File: src/rtl/hex_scan_pkg.sv
// -----------------------------------------------------------------------------
// hex_scan_pkg
// Shared types, constants and helpers for the hex_scan_ctrl display scanner.
//   SEG_BLANK      : segment pattern with every segment and the DP dark
//   nibble_t       : one hexadecimal digit
//   lzb_blank_vec  : per-digit leading-zero blanking vector
// -----------------------------------------------------------------------------
package hex_scan_pkg;

  localparam logic [7:0] SEG_BLANK  = 8'hFF;
  localparam int         MAX_DIGITS = 8;
  localparam int         MAX_IDX_W  = 3;
  localparam int         EXT_W      = 4 * MAX_DIGITS;

  typedef logic [3:0] nibble_t;

  // Digit k (k>0) is blanked when lzb is set and every nibble from the top
  // digit down to k is zero. Digit 0 always stays lit so a zero value still
  // shows "0". Digits at or above num_digits are never blanked.
  function automatic logic [MAX_DIGITS-1:0] lzb_blank_vec(
    input logic [EXT_W-1:0] value,
    input int               num_digits,
    input logic             lzb
  );
    logic [MAX_DIGITS-1:0] blank;
    logic                  upper_zero;
    blank      = '0;
    upper_zero = 1'b1;
    for (int k = MAX_DIGITS - 1; k >= 1; k--) begin
      if (k < num_digits) begin
        upper_zero = upper_zero && (value[4*k +: 4] == 4'h0);
        blank[k]   = lzb && upper_zero;
      end else begin
        blank[k]   = 1'b0;
      end
    end
    return blank;
  endfunction

endpackage

File: src/rtl/decord_7seg.sv
// -----------------------------------------------------------------------------
// decord_7seg
// Hex-to-seven-segment decoder, active-low segments, bit7 = DP (always off).
//   DIN [3:0] : nibble to decode
//   EN        : 0 forces every segment dark
//   HEX [7:0] : active-low pattern {dp, g, f, e, d, c, b, a}
// -----------------------------------------------------------------------------
module decord_7seg
  import hex_scan_pkg::*;
(
  input  logic [3:0] DIN,
  input  logic       EN,
  output logic [7:0] HEX
);

  // Combinational nibble-to-segment lookup
  always_comb begin
    HEX = SEG_BLANK;
    if (EN) begin
      case (DIN)
        4'h0:    HEX = 8'hC0;
        4'h1:    HEX = 8'hF9;
        4'h2:    HEX = 8'hA4;
        4'h3:    HEX = 8'hB0;
        4'h4:    HEX = 8'h99;
        4'h5:    HEX = 8'h92;
        4'h6:    HEX = 8'h82;
        4'h7:    HEX = 8'hF8;
        4'h8:    HEX = 8'h80;
        4'h9:    HEX = 8'h90;
        4'hA:    HEX = 8'h88;
        4'hB:    HEX = 8'h83;
        4'hC:    HEX = 8'hC6;
        4'hD:    HEX = 8'hA1;
        4'hE:    HEX = 8'h86;
        4'hF:    HEX = 8'h8E;
        default: HEX = SEG_BLANK;
      endcase
    end else begin
      HEX = SEG_BLANK;
    end
  end

endmodule

File: src/rtl/hex_scan_ctrl.sv
// -----------------------------------------------------------------------------
// hex_scan_ctrl
// Time-multiplexed scan controller for NUM_DIGITS common-anode 7-seg digits
// sharing one decoder. Loaded values wait in a pending register and are
// committed only at a frame boundary, so a frame never shows a torn value.
// Optional feature macro: HEX_SCAN_BLINK_EN (adds BLINK port, BLINK_FRAMES).
// Ports:
//   CLK, RST_N  : clock, synchronous active-low reset
//   DIN         : value to load, nibble k drives digit k (k=0 = LSD)
//   DP_IN       : per-digit decimal point, 1 = lit, captured with DIN
//   LZB         : leading-zero blanking enable, sampled live
//   LOAD_VALID  : load request; LOAD_READY : load can be accepted
//   DISP_EN     : 0 turns all segments and digit selects off
//   HEX         : active-low segments, bit7 = DP
//   DIG_N       : active-low one-hot digit select
//   FRAME_DONE  : one-cycle pulse per completed scan frame
// -----------------------------------------------------------------------------
module hex_scan_ctrl
  import hex_scan_pkg::*;
#(
  parameter int NUM_DIGITS   = 4,
  parameter int SCAN_DIV     = 50000
`ifdef HEX_SCAN_BLINK_EN
  , parameter int BLINK_FRAMES = 64
`endif
) (
  input  logic                    CLK,
  input  logic                    RST_N,
  input  logic [4*NUM_DIGITS-1:0] DIN,
  input  logic [NUM_DIGITS-1:0]   DP_IN,
  input  logic                    LZB,
  input  logic                    LOAD_VALID,
  output logic                    LOAD_READY,
  input  logic                    DISP_EN,
`ifdef HEX_SCAN_BLINK_EN
  input  logic [NUM_DIGITS-1:0]   BLINK,
`endif
  output logic [7:0]              HEX,
  output logic [NUM_DIGITS-1:0]   DIG_N,
  output logic                    FRAME_DONE
);

  localparam int IDX_W = $clog2(NUM_DIGITS);
  localparam int PRE_W = (SCAN_DIV > 1) ? $clog2(SCAN_DIV) : 1;
  localparam int DW    = 4 * NUM_DIGITS;

  logic [PRE_W-1:0]      r_presc;
  logic [IDX_W-1:0]      r_idx;
  logic [DW-1:0]         r_shown;
  logic [NUM_DIGITS-1:0] r_shown_dp;
  logic [DW-1:0]         r_pend_din;
  logic [NUM_DIGITS-1:0] r_pend_dp;
  logic                  r_pend;
  logic                  r_ready;
  logic                  r_frame_done;
  logic [7:0]            r_hex;
  logic [NUM_DIGITS-1:0] r_dig_n;

  logic                  w_term;
  logic                  w_frame_end;
  logic                  w_xfer;
  logic [PRE_W-1:0]      w_presc_nxt;
  logic [IDX_W-1:0]      w_idx_nxt;
  logic [DW-1:0]         w_shown_nxt;
  logic [NUM_DIGITS-1:0] w_shown_dp_nxt;
  logic                  w_pend_nxt;
  logic [MAX_DIGITS-1:0] w_blank_all;
  logic                  w_blank_sel;
  logic                  w_dp_on;
  nibble_t               w_nib;
  logic [7:0]            w_dec_hex;
  logic [7:0]            w_hex_nxt;
  logic [NUM_DIGITS-1:0] w_dig_n_nxt;
  logic                  w_blink_mask;

  assign w_term      = (r_presc == PRE_W'(SCAN_DIV - 1));
  assign w_frame_end = w_term && (r_idx == IDX_W'(NUM_DIGITS - 1));
  assign w_xfer      = LOAD_VALID && r_ready;

  // Next prescaler/index, commit of pending data and pending-flag update
  always_comb begin
    w_presc_nxt    = r_presc;
    w_idx_nxt      = r_idx;
    w_shown_nxt    = r_shown;
    w_shown_dp_nxt = r_shown_dp;
    w_pend_nxt     = r_pend;
    if (w_term) begin
      w_presc_nxt = '0;
      if (r_idx == IDX_W'(NUM_DIGITS - 1)) begin
        w_idx_nxt = '0;
      end else begin
        w_idx_nxt = r_idx + IDX_W'(1);
      end
    end else begin
      w_presc_nxt = r_presc + PRE_W'(1);
      w_idx_nxt   = r_idx;
    end
    if (w_frame_end && r_pend) begin
      w_shown_nxt    = r_pend_din;
      w_shown_dp_nxt = r_pend_dp;
      w_pend_nxt     = 1'b0;
    end else begin
      w_shown_nxt    = r_shown;
      w_shown_dp_nxt = r_shown_dp;
      w_pend_nxt     = r_pend;
    end
    // A transfer needs ready, which implies nothing is pending to commit.
    if (w_xfer) begin
      w_pend_nxt = 1'b1;
    end else begin
      w_pend_nxt = w_pend_nxt;
    end
  end

  // Outputs are built from next-state values so the digit select, the new
  // value on digit 0 and FRAME_DONE all appear on the same edge.
  always_comb begin
    w_blank_all = lzb_blank_vec(EXT_W'(w_shown_nxt), NUM_DIGITS, LZB);
    w_blank_sel = w_blank_all[MAX_IDX_W'(w_idx_nxt)];
    w_nib       = w_shown_nxt[{w_idx_nxt, 2'b00} +: 4];
    // A blanked digit keeps its DP dark as well.
    w_dp_on     = w_shown_dp_nxt[w_idx_nxt] && !w_blank_sel;
  end

  decord_7seg u_dec (
    .DIN (w_nib),
    .EN  (~w_blank_sel),
    .HEX (w_dec_hex)
  );

  // Final segment/digit-select pattern including display enable and blink
  always_comb begin
    w_hex_nxt   = SEG_BLANK;
    w_dig_n_nxt = '1;
    if (!DISP_EN) begin
      w_hex_nxt   = SEG_BLANK;
      w_dig_n_nxt = '1;
    end else if (w_blink_mask) begin
      w_hex_nxt   = SEG_BLANK;
      w_dig_n_nxt = ~(NUM_DIGITS'(1) << w_idx_nxt);
    end else begin
      w_hex_nxt   = w_dec_hex & {~w_dp_on, 7'h7F};
      w_dig_n_nxt = ~(NUM_DIGITS'(1) << w_idx_nxt);
    end
  end

`ifdef HEX_SCAN_BLINK_EN
  localparam int BF_W = (BLINK_FRAMES > 1) ? $clog2(BLINK_FRAMES) : 1;
  logic [BF_W-1:0] r_blink_cnt;
  logic            r_blink_off;

  assign w_blink_mask = r_blink_off && BLINK[w_idx_nxt];

  // Frame counter toggling the blink phase every BLINK_FRAMES frames
  always_ff @(posedge CLK) begin
    if (!RST_N) begin
      r_blink_cnt <= '0;
      r_blink_off <= 1'b0;
    end else if (w_frame_end) begin
      if (r_blink_cnt == BF_W'(BLINK_FRAMES - 1)) begin
        r_blink_cnt <= '0;
        r_blink_off <= ~r_blink_off;
      end else begin
        r_blink_cnt <= r_blink_cnt + BF_W'(1);
      end
    end
  end
`else
  assign w_blink_mask = 1'b0;
`endif

  // Scan counters, value buffers, handshake and registered outputs
  always_ff @(posedge CLK) begin
    if (!RST_N) begin
      r_presc      <= '0;
      r_idx        <= '0;
      r_shown      <= '0;
      r_shown_dp   <= '0;
      r_pend_din   <= '0;
      r_pend_dp    <= '0;
      r_pend       <= 1'b0;
      r_ready      <= 1'b1;
      r_frame_done <= 1'b0;
      r_hex        <= SEG_BLANK;
      r_dig_n      <= '1;
    end else begin
      r_presc      <= w_presc_nxt;
      r_idx        <= w_idx_nxt;
      r_shown      <= w_shown_nxt;
      r_shown_dp   <= w_shown_dp_nxt;
      r_pend       <= w_pend_nxt;
      r_ready      <= ~w_pend_nxt;
      r_frame_done <= w_frame_end;
      r_hex        <= w_hex_nxt;
      r_dig_n      <= w_dig_n_nxt;
      if (w_xfer) begin
        r_pend_din <= DIN;
        r_pend_dp  <= DP_IN;
      end
    end
  end

  assign LOAD_READY = r_ready;
  assign FRAME_DONE = r_frame_done;
  assign HEX        = r_hex;
  assign DIG_N      = r_dig_n;

endmodule
File: config.mk
export PLATFORM = ihp-sg13g2
export DESIGN_NAME = hex_scan_ctrl
export DESIGN_NICKNAME = d
export VERILOG_FILES = /design/src/rtl/hex_scan_pkg.sv /design/src/rtl/decord_7seg.sv /design/src/rtl/hex_scan_ctrl.sv
export SDC_FILE = /design/constraint.sdc
export NUM_CORES = 1
export LEC_CHECK = 0
export ABC_CLOCK_PERIOD_IN_PS = 3400
export BUFFER_PORTS_ARGS = -buffer_cell sg13g2_buf_2
export CORE_UTILIZATION = 55
export DETAILED_ROUTE_END_ITERATION = 8
export HOLD_SLACK_MARGIN = 0.02
export PLACE_DENSITY = 0.76
export RECOVER_POWER = 50
export SLEW_MARGIN = 25
export SYNTH_ARGS = -nofsm -noshare
export SYNTH_HDL_FRONTEND = slang
export SYNTH_HIERARCHICAL = 1
export SYNTH_SLANG_ARGS = --single-unit
File: constraint.sdc
create_clock -name CLK -period 3.4 [get_ports CLK]
set_input_delay 0.34 -clock CLK [delete_from_list [all_inputs] [get_ports CLK]]
set_output_delay 0.34 -clock CLK [all_outputs]
set_load 0.005 [all_outputs]
# After elaboration in Yosys (flattened, before gate mapping)
# Memory sizes are Yosys's and may differ from the RTL's.
# Index checks and enable logic that the tools add are counted.
# W data, S select, Z words.
totals:
  wordCells: 51
  romBits: 112
  in_bits: 25
  mem_count: 1
  register_bits: 73
  out_inout_bits: 14
op_classes:
  reduce_logical: 15
  n_mux: 11
  shifts: 2
  bitwise: 5
  n_addsub: 2
  magnitude_cmp: 2
  n_eq_ne: 2
memory_table:
  columns: ["name", "words", "width", "rd", "rd_clocked_by_memory_dff", "write_ports", "line_no", "source"]
  rows:
  - ["(no name shown)", 16, 7, 1, 0, 0, "decord_7seg.sv:20", "case (DIN)"]
ops:
  columns: ["cell", "n"]
  rows:
  - ["$add A16 B1 Y16 const B", 1]
  - ["$eq A16 B16 Y1 const B", 1]
  - ["$mux W16", 1]
  - ["$shiftx A16 B5 Y4", 1]
  - ["$logic_not A4 Y1", 3]
  - ["$logic_and A1 B1 Y1", 9]
  - ["$and A8 B8 Y8", 1]
  - ["$mux W8", 1]
  - ["$bmux W1 S2", 2]
  - ["$lt A2 B4 Y1 const B", 1]
  - ["$mux W1", 4]
  - ["$mux W2", 2]
  - ["$mux W4", 1]
  - ["$not A4 Y4", 1]
  - ["$shl A1 B2 Y4 const A", 1]
  - ["$lt A2 B3 Y1 const B", 1]
  - ["$not A1 Y1", 3]
  - ["$add A2 B1 Y2 const B", 1]
  - ["$eq A2 B2 Y1 const B", 1]
  - ["$reduce_and A2 Y1", 1]
  - ["$reduce_or A2 Y1", 1]
  - ["$logic_not A1 Y1", 1]

# Longest topological paths before layout
depth:
  ltp_word: 14
  depth_mapped: 12
  depth_no_buf: 10

# Modules after synthesis
# The synthesis kept the hierarchy.
modules_own_cells:
  columns: ["module", "cells_each", "seq_area_each_um2", "instances", "area_each_um2"]
  rows:
  - ["hex_scan_ctrl", 343, 3576.2, 1, 6549.9]
  - ["decord_7seg", 44, 0.0, 1, 526.2]

# Least setup slack after synthesis
# OpenSTA, ideal clock, no wires.
synth_timing:
  kind: "register to register"
  start: "register r_presc[1]"
  end: "register r_hex[6] (netlist: HEX[6])"
  path_buffers: 2
  required_ps: 3280
  period_less_slack_ps: 1873
  path_stages_with_launch: 12
  setup_slack_ps: 1527
  setup_ps: 120
  t_arrival_ps: 1753
  path_cell_list: "dfrbpq_1 > nand4_1 > or4_1 > nor2_1 > buf_2 > mux2_1 > mux4_1 > buf_16 > nand3b_1 > o21ai_1 > a21o_1 > nand2b_1"
synth_via:
  word_cells_on_any_way: 19
  classes_between: "eq/ne: 1; shift: 1; mux: 5; bitwise: 1; reduce/logical: 10; memory: 1"
synth_rtl:
  columns: ["element", "line_no", "source"]
  rows:
  - ["start, declared", "hex_scan_ctrl.sv:47", "logic [PRE_W-1:0] r_presc;"]
  - ["start signal, assigned", "hex_scan_ctrl.sv:187", "r_presc <= w_presc_nxt;"]
  - ["$eq A16 B16 Y1 *", "hex_scan_ctrl.sv:76", "assign w_term = (r_presc == PRE_W'(SCAN_DIV - 1));"]
  - ["$logic_and A1 B1 Y1", "hex_scan_ctrl.sv:77", "assign w_frame_end = w_term && (r_idx == IDX_W'(NUM_DIGITS - 1));"]
  - ["$logic_and A1 B1 Y1", "hex_scan_ctrl.sv:98", "if (w_frame_end && r_pend) begin"]
  - ["$mux W16", "hex_scan_ctrl.sv:98", null]
  - ["$shiftx A16 B5 Y4 *", "hex_scan_ctrl.sv:120", "w_nib = w_shown_nxt[{w_idx_nxt, 2'b00} +: 4];"]
  - ["via w_nib[0]", "hex_scan_ctrl.sv:70", "nibble_t w_nib;"]
  - ["$mem_v2 Z16 W7 *", null, null]
  - ["$mux W8 *", "decord_7seg.sv:19", "if (EN) begin"]
  - ["via w_dec_hex[6]", "hex_scan_ctrl.sv:71", "logic [7:0] w_dec_hex;"]
  - ["$and A8 B8 Y8 *", "hex_scan_ctrl.sv:142", "w_hex_nxt = w_dec_hex & {~w_dp_on, 7'h7F};"]
  - ["end signal, assigned", "hex_scan_ctrl.sv:194", "r_hex <= w_hex_nxt;"]
  - ["end, declared", "hex_scan_ctrl.sv:56", "logic [7:0] r_hex;"]
# The timed path passes the listed nets; every way through them passes the cells marked *. The select of a mux whose other input is x is not followed.
# A chain may end at the register's enable or synchronous reset.

# Worst setup path after layout
layout_timing:
  start: "register r_presc[0]"
  end: "register r_hex[5] (netlist: HEX[5])"
# The elaborated chain is that of the path after synthesis.

==> flow_summary.yaml <==
route:
  drt_wl_total_um: 11200
  metal4_length_um: 307
  drt-pass1-iter-count: 4
  dr_total_vias: 2941
  metal3WireLength_um: 4760
  routedWlPerCell_um: 21.5
  drc: 0
  routed.top_layer: "Metal4"
  viasPerCell: 5.63
  wl_metal2_um: 6170
  drt-initial-drc-count: 226
  ant_nets: 0
clocking:
  tritoncts: "done"
  cts-resized-gates: 0
  cts_buffers: 17
  postCtsHoldBufs: 0
  root_buffer: "buf_4"
  htreeDepth: 4
  cts_max_path_buffers: 2
  cts_setup_buffers: 0
  clk_latency_ns: 0.34
  cts_sinks: 73
  clkTransAtPathRegs_ns: 0.04
min_path:
  worstHoldPathType: "in2reg"
  hp-start: "DIN[13]"
grt:
  grt_pass1_vias: 3038
  grtUsageTotal_pct: 7.35
  grt_first_pass_wirelength_um: 18400
  antenna_found_initial: 0
  globalRouteOverflowTotal: 0
  grt_max_degree: 17
power_and_ir_drop:
  power_density_nw_per_um2: 223
  peakVddDrop_uv: 2050
  p_leak_nw: 299
sta:
  tightestPinTransition_ns: 0.430
  min_period_ns: 2.34
  rsz0062_at_grt: "no"
  fmax_mhz: 427
  relSlewSlack_pct: 82.9
  drv_fanout: 1
  clock_skew_ns: 0.00409
  hold_viol: 0
  setup_viol: 0
  maxSlewViolCount: 0
  setup-tns-final_ns: 0
  whs_ns: 0.174
  fin_crit_sh_pct: 68.9
logic_synthesis:
  yosysTopAreaCell: "dfrbpq_1"
  postSynthCellCount: 387
  synth_top_area_share_pct: 50.5
  ys_top_cells_by_count: "dfrbpq_1, nand2_1, mux2_1, nand3_1, a21oi_1"
  synth_most_common_cell: "dfrbpq_1"
  avgSynthCellArea_um2: 18.3
  ys_types: 31
  ys_seq_area_share_pct: 50.5
  ys_warn_count: 4
  ys_top_cells_by_area: "dfrbpq_1, mux2_1, nand2_1"
  synth_ff_type: "dfrbpq_1"
  syn_area_um2: 7080
  ys_seq_elements: 73
final_layout:
  utilization_pct: 66.5
  area_growth_pct: 16.2
  fin_area_um2: 8220
  final_nets: 542
  multi_input_area_um2: 3120
  regArea_um2: 3580
  drive_gt1_share_pct: 7.85
  fillerInstances: 612
  antennaDiodeCount: 0
  fin_cells: 522
place:
  dp.final_hpwl_um: 8750
  placed_cells: 498
  placed_area_um2: 7820
  place.gp.congestion: 0.471
  io_buffer_count: 38
setup_path:
  r2r_start: "r_presc[0]"
  worstSetupStartpoint: "r_presc[0]"
  critical_path_class: "reg2reg"
  cpPeakStageDelay_ns: 0.33
  arrival_ns: 2.56
  required_ns: 3.62
  critPathCaptureType: "register"
  cpMostUsedCell: "buf_1"
  path_cells: "nand4_1, nor4_1, nand2_1, buf_1, mux2_1, mux4_1, buf_1, nor2b_1, a21oi_1, o21ai_1, nand2b_1"
  startpoint_type: "register"
  crit_slowest_cell: "nor4_1"
  critPathMaxFanout: 7
status:
  status: "finished, violations left"
  failed_checks: "max-fanout violations"
die:
  die-area_um2: 22000
  rows: 29
  floorplan.core_area_um2: 12400
  ios: 39
  nWellTaps: 0
  die_w_um: 148
  die_y_um: 148
  start_util_pct: 57.2
run:
  max_cap_viol_count: 0
[cells by family after synthesis]
logic type / share of synthesized area, %
buffers and inverters: 5.23
muxes: 13.0
other: 0.205
xor gates and xnor gates: 3.49
DFF: 50.5
AOI/OAI and AO/OA: 6.20
and+or+nand+nor: 21.3
[stage by stage]
step,total power (W),worst slack (ns)
after floorplan,0.00123,1.53
after global placement,0.00125,1.18
after detailed placement,0.00125,1.14
after CTS,0.00185,1.11
after global routing,0.00190,0.831
final,0.00184,1.06
[final timing paths]
check | slack [ns] | cells after the start | end
hold / removal | 0.17 | 3 | r_pend_din[13]
hold reg to reg | 0.30 | 2 | r_pend_dp[1]
setup / recovery | 1.06 | 11 | HEX[5]
setup reg to reg | 1.06 | 11 | HEX[5]
[per-layer routing]
| layer | track usage, % | vias up |
|---|---|---|
| Metal1 | - | 1583 |
| Metal2 | 19.0 | 1290 |
| Metal3 | 11.2 | 68 |
| Metal4 | 0.125 | 0 |
| Metal5 | 0 | - |
[where the power goes]
part	total (W)	switching, W	internal [W]
clock	0.000594	0.000233	0.000361
combinational	0.0000608	0.0000385	0.0000223
sequential	0.00118	0.00000947	0.00117
[state kept, by name (all words and copies together), names as in the netlist, 2 cells and up]
register	count
DIG_N	4
r_shown	16
r_pend_dp	4
r_shown_dp	4
r_presc	16
r_pend_din	16
r_idx	2
HEX	8
[placed cells by master (no fill, tap or decap), types with 2 or more instances in the layout]
master | Yosys | routed
nand3b_1 | 2 | 2
nand3_1 | 30 | 30
nor2_1 | 26 | 26
o21ai_1 | 12 | 12
and4_1 | 2 | 2
nand4_1 | 7 | 7
nand2b_1 | 15 | 15
a21o_1 | 5 | 5
and3_1 | 4 | 4
buf_8 | 0 | 16
tiehi | 2 | 74
nand2_1 | 39 | 39
dfrbpq_1 | 73 | 73
and2_1 | 25 | 25
nor3_1 | 4 | 4
mux4_1 | 7 | 7
nor2b_1 | 5 | 5
a22oi_1 | 2 | 2
inv_1 | 9 | 16
nor4_1 | 6 | 6
a21oi_1 | 27 | 27
mux2_1 | 36 | 36
buf_1 | 19 | 42
or3_1 | 3 | 3
buf_2 | 2 | 23
xor2_1 | 7 | 7
xnor2_1 | 10 | 10
[cell type report]
type	instances	share of cell area (%)
tie cells	74	6.53
clock inverters	7	0.463
flip-flops and latches	73	43.5
repair buffers	65	6.25
clock buffers	17	4.77
multi-input cells	277	37.9
inverters	9	0.596
[worst max-delay path, delay by kind of cell, from the launching register on]
family / cells / cell delay (ns)
simple gates: 5 / 0.99
compound gates: 2 / 0.19
buf+inv: 2 / 0.39
flops: 1 / 0.23
mux: 2 / 0.40
(Power assumes the default switching activity.)
